$ cat src/rtl/flash_sequencer.sv
// Blink-pattern sequencer for the wildfire-cube sprite: counts flash-counter ticks
// through NUM_FLASHES ON/OFF phase pairs and reports busy/done to the game controller.
module flash_sequencer #(
  parameter int PHASE_TICKS = 4,
  parameter int NUM_FLASHES = 3,
  parameter int CNT_W       = 8
) (
  input  logic             clk,
  input  logic             reset,
  input  logic             tick,
  input  logic             start,
  input  logic             stop,
  output logic             flash,
  output logic             busy,
  output logic             done,
  output logic [CNT_W-1:0] flashes_left
);

  typedef enum logic [1:0] {
    S_IDLE = 2'd0,
    S_ON   = 2'd1,
    S_OFF  = 2'd2,
    S_DONE = 2'd3
  } state_t;

  localparam logic [CNT_W-1:0] LP_LAST_PHASE = CNT_W'(PHASE_TICKS - 1);
  localparam logic [CNT_W-1:0] LP_NUM        = CNT_W'(NUM_FLASHES);
  localparam logic [CNT_W-1:0] LP_ONE        = CNT_W'(1);

  state_t           r_state;
  state_t           w_state_nxt;
  logic [CNT_W-1:0] r_phase_cnt;
  logic [CNT_W-1:0] w_phase_nxt;
  logic [CNT_W-1:0] r_flashes_left;
  logic [CNT_W-1:0] w_flashes_nxt;
  logic             r_flash;
  logic             r_busy;
  logic             r_done;
  logic             w_flash_nxt;
  logic             w_busy_nxt;
  logic             w_done_nxt;
  logic             w_tick_last;

  assign w_tick_last = tick && (r_phase_cnt == LP_LAST_PHASE);

  always_ff @(posedge clk or negedge reset) begin
    if (!reset) begin
      r_state        <= S_IDLE;
      r_phase_cnt    <= '0;
      r_flashes_left <= '0;
      r_flash        <= 1'b0;
      r_busy         <= 1'b0;
      r_done         <= 1'b0;
    end else begin
      r_state        <= w_state_nxt;
      r_phase_cnt    <= w_phase_nxt;
      r_flashes_left <= w_flashes_nxt;
      r_flash        <= w_flash_nxt;
      r_busy         <= w_busy_nxt;
      r_done         <= w_done_nxt;
    end
  end

  // stop overrides every other input in every state
  always_comb begin
    w_state_nxt = r_state;
    if (stop) begin
      w_state_nxt = S_IDLE;
    end else begin
      case (r_state)
        S_IDLE: if (start) w_state_nxt = S_ON;
        S_ON:   if (w_tick_last) w_state_nxt = S_OFF;
        S_OFF: begin
          if (w_tick_last) begin
            w_state_nxt = (r_flashes_left == LP_ONE) ? S_DONE : S_ON;
          end
        end
        S_DONE: w_state_nxt = S_IDLE;
        default: w_state_nxt = S_IDLE;
      endcase
    end
  end

  // Outputs are computed from the upcoming state so they can be registered
  // and still appear in the same cycle as the state they describe.
  always_comb begin
    w_flash_nxt   = (w_state_nxt == S_ON);
    w_busy_nxt    = (w_state_nxt == S_ON) || (w_state_nxt == S_OFF);
    w_done_nxt    = (w_state_nxt == S_DONE);
    w_phase_nxt   = r_phase_cnt;
    w_flashes_nxt = r_flashes_left;

    if (w_state_nxt != r_state) begin
      w_phase_nxt = '0;
    end else if (tick && ((r_state == S_ON) || (r_state == S_OFF))) begin
      w_phase_nxt = r_phase_cnt + LP_ONE;
    end

    if ((w_state_nxt == S_IDLE) || (w_state_nxt == S_DONE)) begin
      w_flashes_nxt = '0;
    end else if (r_state == S_IDLE) begin
      w_flashes_nxt = LP_NUM;
    end else if ((r_state == S_OFF) && (w_state_nxt == S_ON)) begin
      w_flashes_nxt = r_flashes_left - LP_ONE;
    end
  end

  assign flash        = r_flash;
  assign busy         = r_busy;
  assign done         = r_done;
  assign flashes_left = r_flashes_left;

endmodule
$ cat config.mk
export PLATFORM = asap7
export DESIGN_NAME = flash_sequencer
export DESIGN_NICKNAME = d
export VERILOG_FILES = /design/src/rtl/flash_sequencer.sv
export SDC_FILE = /design/constraint.sdc
export NUM_CORES = 1
export LEC_CHECK = 0
export ABC_CLOCK_PERIOD_IN_PS = 250
export BUFFER_PORTS_ARGS = -buffer_cell BUFx2_ASAP7_75t_R
export CAP_MARGIN = 40
export CORE_MARGIN = 1.2
export CORE_UTILIZATION = 55
export CORNER = BC
export DETAILED_ROUTE_END_ITERATION = 8
export PLACE_DENSITY_LB_ADDON = 0.2
export SYNTH_ARGS = -nofsm -noshare
export SYNTH_HDL_FRONTEND = slang
export SYNTH_SLANG_ARGS = --single-unit
$ cat constraint.sdc
# times in ps, capacitances in fF
create_clock -name clk -period 250 [get_ports clk]
set_input_delay 12.5 -clock clk [delete_from_list [all_inputs] [get_ports clk]]
set_output_delay 12.5 -clock clk [all_outputs]
set_load 2 [all_outputs]
; ---- After elaboration in Yosys (flattened, before gate mapping)
; Cells that the tools add are included.
[totals]
memories = 0
ff_bits = 21
mem_bits_rw = 0
rom_bits = 0
output_inout_bits = 11
inputBits = 5
latch_bits = 0
[classes]
muxes = 11
addsub = 2
mul = 0
div = 0
reduce_logical = 10
n_bitwise = 0
n_lt_le_gt_ge = 0
shift = 0
n_eq_ne = 9
[ops]
columns = op, count
row1 = 8-bit two-way mux, 5
row2 = 2-bit two-way mux, 5
row3 = 8-bit by 1-bit adder with 8-bit output (second input constant), 1
row4 = 2-bit equality test (second input constant), 4
row5 = 8-bit by 1-bit equality test with 1-bit output (second input constant), 1
row6 = 8-bit by 2-bit equality test with 1-bit output (second input constant), 1
row7 = 2-bit case mux with 4 select lines, 1
row8 = 8-bit by 1-bit subtractor with 8-bit output (second input constant), 1
row9 = 2-bit by 1-bit equality test with 1-bit output (second input constant), 2
row10 = 2-bit zero test, 2
row11 = 1-bit logical AND, 3
row12 = 1-bit logical OR, 3
row13 = 3-bit nonzero test, 1
row14 = 2-bit != test, 1
row15 = 2-bit nonzero test, 1

; ---- Longest topological paths before layout
[logic_depth]
word_depth = 10
mapped_depth = 9
depth_no_buf = 6

; ---- Least setup slack after synthesis
; Ideal clock, no wire load.
[synth_timing]
path_kind = register to register
startpoint = register r_phase_cnt[4]
endpoint = register r_flashes_left[7], in the netlist flashes_left[7]
t_arrival_ps = 211.8
required_ps = 235.3
path_slack_ps = 23.6
stages_incl_launch_ff = 9
path_cell_list = DFFASRHQNx1 > AND4x1 > AO31x2 > AND4x1 > BUFx6f > AND4x2 > BUFx6f > AND3x1 > OA21x2
[synth_between]
elab_chain_len = 8
[synth_rtl]
columns = element, line_no
row1 = start: declaration, 32  ; logic [CNT_W-1:0] r_phase_cnt;
row2 = start signal: assignment, 56  ; r_phase_cnt <= w_phase_nxt;
row3 = 8-bit by 2-bit equality test with 1-bit output *, 44  ; assign w_tick_last = tick && (r_phase_cnt == LP_LAST_PHASE);
row4 = 1-bit logical AND *, 44
row5 = 2-bit two-way mux (on tied branches), "74, 72"
row6 = 2-bit case mux with 4 select lines *, 70  ; case (r_state)
row7 = 2-bit two-way mux *, 67  ; if (stop) begin
row8 = net w_state_nxt[0], 31  ; state_t w_state_nxt;
row9 = "2-bit equality test, or another cell as far along", 99  ; if ((w_state_nxt == S_IDLE) || (w_state_nxt == S_DONE)) begin
row10 = 1-bit logical OR / 1-bit logical AND (equally long branches), "99, 103"
row11 = 3-bit nonzero test (no line) / 8-bit two-way mux (equally long branches), -
row12 = end signal: assignment, 57  ; r_flashes_left <= w_flashes_nxt;
row13 = end: declaration, 34  ; logic [CNT_W-1:0] r_flashes_left;
; Mark *: on every way through the listed nets, which the timed path passes. The rest lies on a longest branch.
; A chain may end at the register's enable or synchronous reset.

; ---- Worst setup path in the final report
[layout_timing]
startpoint = register r_state[0]
endpoint = register r_flashes_left[2], in the netlist flashes_left[2]
[layout_between]
elab_chain_len = 6
[layout_rtl]
columns = element, line_no
row1 = start: declaration, 30  ; state_t r_state;
row2 = start signal: assignment, 55  ; r_state <= w_state_nxt;
row3 = "2-bit equality test, or another cell as far along", 70
row4 = 2-bit case mux with 4 select lines, 70
row5 = 2-bit two-way mux, 67
row6 = "2-bit equality test, or another cell as far along", 99
row7 = 1-bit logical OR / 1-bit logical AND (equally long branches), "99, 103"
row8 = 3-bit nonzero test (no line) / 8-bit two-way mux (equally long branches), -
; Several ways; a longest one is shown, not always the timed one.

==> out/metrics.cfg <==
[synth]
synth.avg_cell_area_um2=0.1413
yosysWarnings=1
syn_area_um2=18.79
synthesis.instances=133
async_flop_share_pct=100.0
yosysUniqueCellTypes=28
ys_seq_elements=21
synth_seq_area_share_pct=42.36
synth_ff_type=DFFASRHQNx1

[drt]
wire_per_inst_um=1.436
ant_nets=0
drc=0
totalWireLength_um=313
drt-initial-drc-count=5
drt_pre_antenna_iters=2
vias=1257
vias_per_cell=5.766

[clock_tree]
cts-buffers-inserted=3
insertion_delay_ps=34
clk_pin_slew_worst_paths_ps=26
cts_tree=done
post_cts_resized=0
cts_setup_buffers=0
cts-root-buf=BUFx2
cts_max_path_buffers=2
cts.sinks=21
htreeDepth=1

[cells_and_area]
synthToLayoutAreaGrowth_pct=19.08
final_area_um2=22.38
layout-drive-gt1-share_pct=34.09
regArea_um2=7.961
layout.nets=182
num-fill-cells=172
final_util_pct=68.31
diodes=0
fin_cells=218
multi_input_area_um2=9.302
layout_common_cells=DFFASRHQNx1 (21), TIEHIx1 (21), BUFx2 (21)

[power_and_ir_drop]
irDropWorstVdd_mv=5.223
power.net_switching_uw=65.34
cellLeakagePower_nw=11.18
p_seq_share_pct=45.4
power-per-cell-area_mw_per_mm2=8230
comb_power_share_pct=22.3
clkPwrFrac_pct=32.2
p_int_uw=118.8
power_uw=184.2
swShare_pct=35.47

[run_status]
status=finished clean

[job]
cap_violations=0

[worst_setup_path]
crit_arrival_ps=259
required_ps=273
worstSetupEndpointType=register
critPathKind=reg -> reg
crit_fanout=11
start_kind=register

[timing]
min_period_ps=236.2
setup_viol=0
max_slew_margin_pct=79.33
fin_crit_sh_pct=94.46
finalClockSkew_ps=2.642
rsz0062_at_grt=no
tightest_slew_ps=66.15
finalHoldViolCount=0
max_freq_mhz=4234
finalMaxSlewViolations=0
tns_ps=0

[floorplanning]
die_w_um=8.245
initial_core_util_pct=57.37
die_h_um=8.245
io_pins=16
die_area_um2=67.98
core_area_um2=32.76
fp-row-count=21

[grt]
grt_pass1_vias=1217
track_usage_pct=6.154
grt-ovfl-total=0
grt_max_degree=22
grt_pass1_wl_um=539

[worst_hold_path]
hp-class=in -> reg

[placed_design]
placed_cells=212
placed_cell_area_um2=21.94
gp_congestion=0.4663
dpl.hpwl_um=250.5
io_buffer_count=15

[synth_stat cells (3+ instances only)]
library cell	instances	area share, %
AND2x2	11	5.1
AND3x1	11	5.1
AO21x1	5	2.3
AOI21x1	6	3.7
BUFx6f	4	3.1
DFFASRHQNx1	21	42
INVx1	19	4.4
NAND2x1	9	4.2
NAND3x1	4	3.4
NOR2x1	3	1.4
OA21x2	6	3.3
OAI21x1	4	2.5
OR2x2	4	1.9
OR3x1	3	1.4
OR5x1	3	1.9
XNOR2x2	3	2.6
[area by class of cell]
cell class                      count  area share, %
Timing Repair Buffer               24          8.274
Clock buffer                        4          1.303
Sequential cell                    21          35.57
Inverter                           19          3.713
Multi-Input combinational cell     87          41.56
Tie cell                           21          4.104
Tap cell                           42          5.472
[repair_timing]
item / 4_1_cts / 5_1_grt
endpoints found under the setup margin: 0 / 0
hold endpoints to repair: 21 / 0
hold buffers: 2 / 0
[cells by family (layout without fill, tap and decap cells)]
family,Yosys count,count (layout),share of synthesized area (%)
buffers and inverters,24,47,7.913
xor gates and xnor gates,6,6,5.198
and+or+nand+nor,55,55,28.47
other,1,21,0.2327
AOI/OAI and AO/OA,26,26,15.83
DFF,21,21,42.36
[critical path, stage by stage, from the launching register on]
cell and delay [ps]:
DFFASRHQNx1 67, NAND2x2 23, OR2x2 18, AND4x1 29, AND4x2 44, XNOR2x2 27
AND2x2 14
[worst paths after layout]
| check | start | end | slack [ps] | depth (start not counted) |
|---|---|---|---|---|
| worst max-delay path | r_state[0] | flashes_left[2] | 14 | 6 |
| worst max register to register | r_state[0] | flashes_left[2] | 14 | 6 |
| min in group asynchronous | reset | flashes_left[1] | 6 | 3 |
| worst min register to register | r_phase_cnt[5] | r_phase_cnt[5] | 55 | 2 |
| worst min-delay path | stop | r_state[1] | 1 | 3 |
| max in group asynchronous | reset | r_state[0] | 228 | 3 |
[power groups by stage]
stage	clock network [mW]	logic (mW)	registers, mW
4_1_cts	0.0603	0.0413	0.0836
6_report	0.0594	0.0412	0.0836
3_5_place_dp	0	0.0405	0.0862
2_1_floorplan	0	0.0309	0.0855
5_1_grt	0.0636	0.0436	0.0840
3_3_place_gp	0	0.0400	0.0861
[per-stage QoR]
| step | hold WS (ps) | setup WS, ps |
|---|---|---|
| 4_1_cts | 0.5234 | 16.14 |
| 2_1_floorplan | -4.404 | 23.55 |
| 3_3_place_gp | 23.04 | 23.45 |
| 5_1_grt | 1.225 | 8.160 |
| 6_report | 1.298 | 13.84 |
| 3_5_place_dp | 23.20 | 20.55 |
[routing by layer]
layer	wire length, um	global-route usage (%)	part of all wire (%)
M5	15	2.657	4.8
M6	0	0	0
M7	0	0	0
M2	120	13.34	38
M3	157	12.66	50
M4	21	1.402	6.7
[flip-flops by register name (all words and copies together), names as in the netlist]
register	flops
busy	1
done	1
flash	1
flashes_left	8
r_phase_cnt	8
r_state	2
Note: power is estimated with default switching activity, not from simulation.
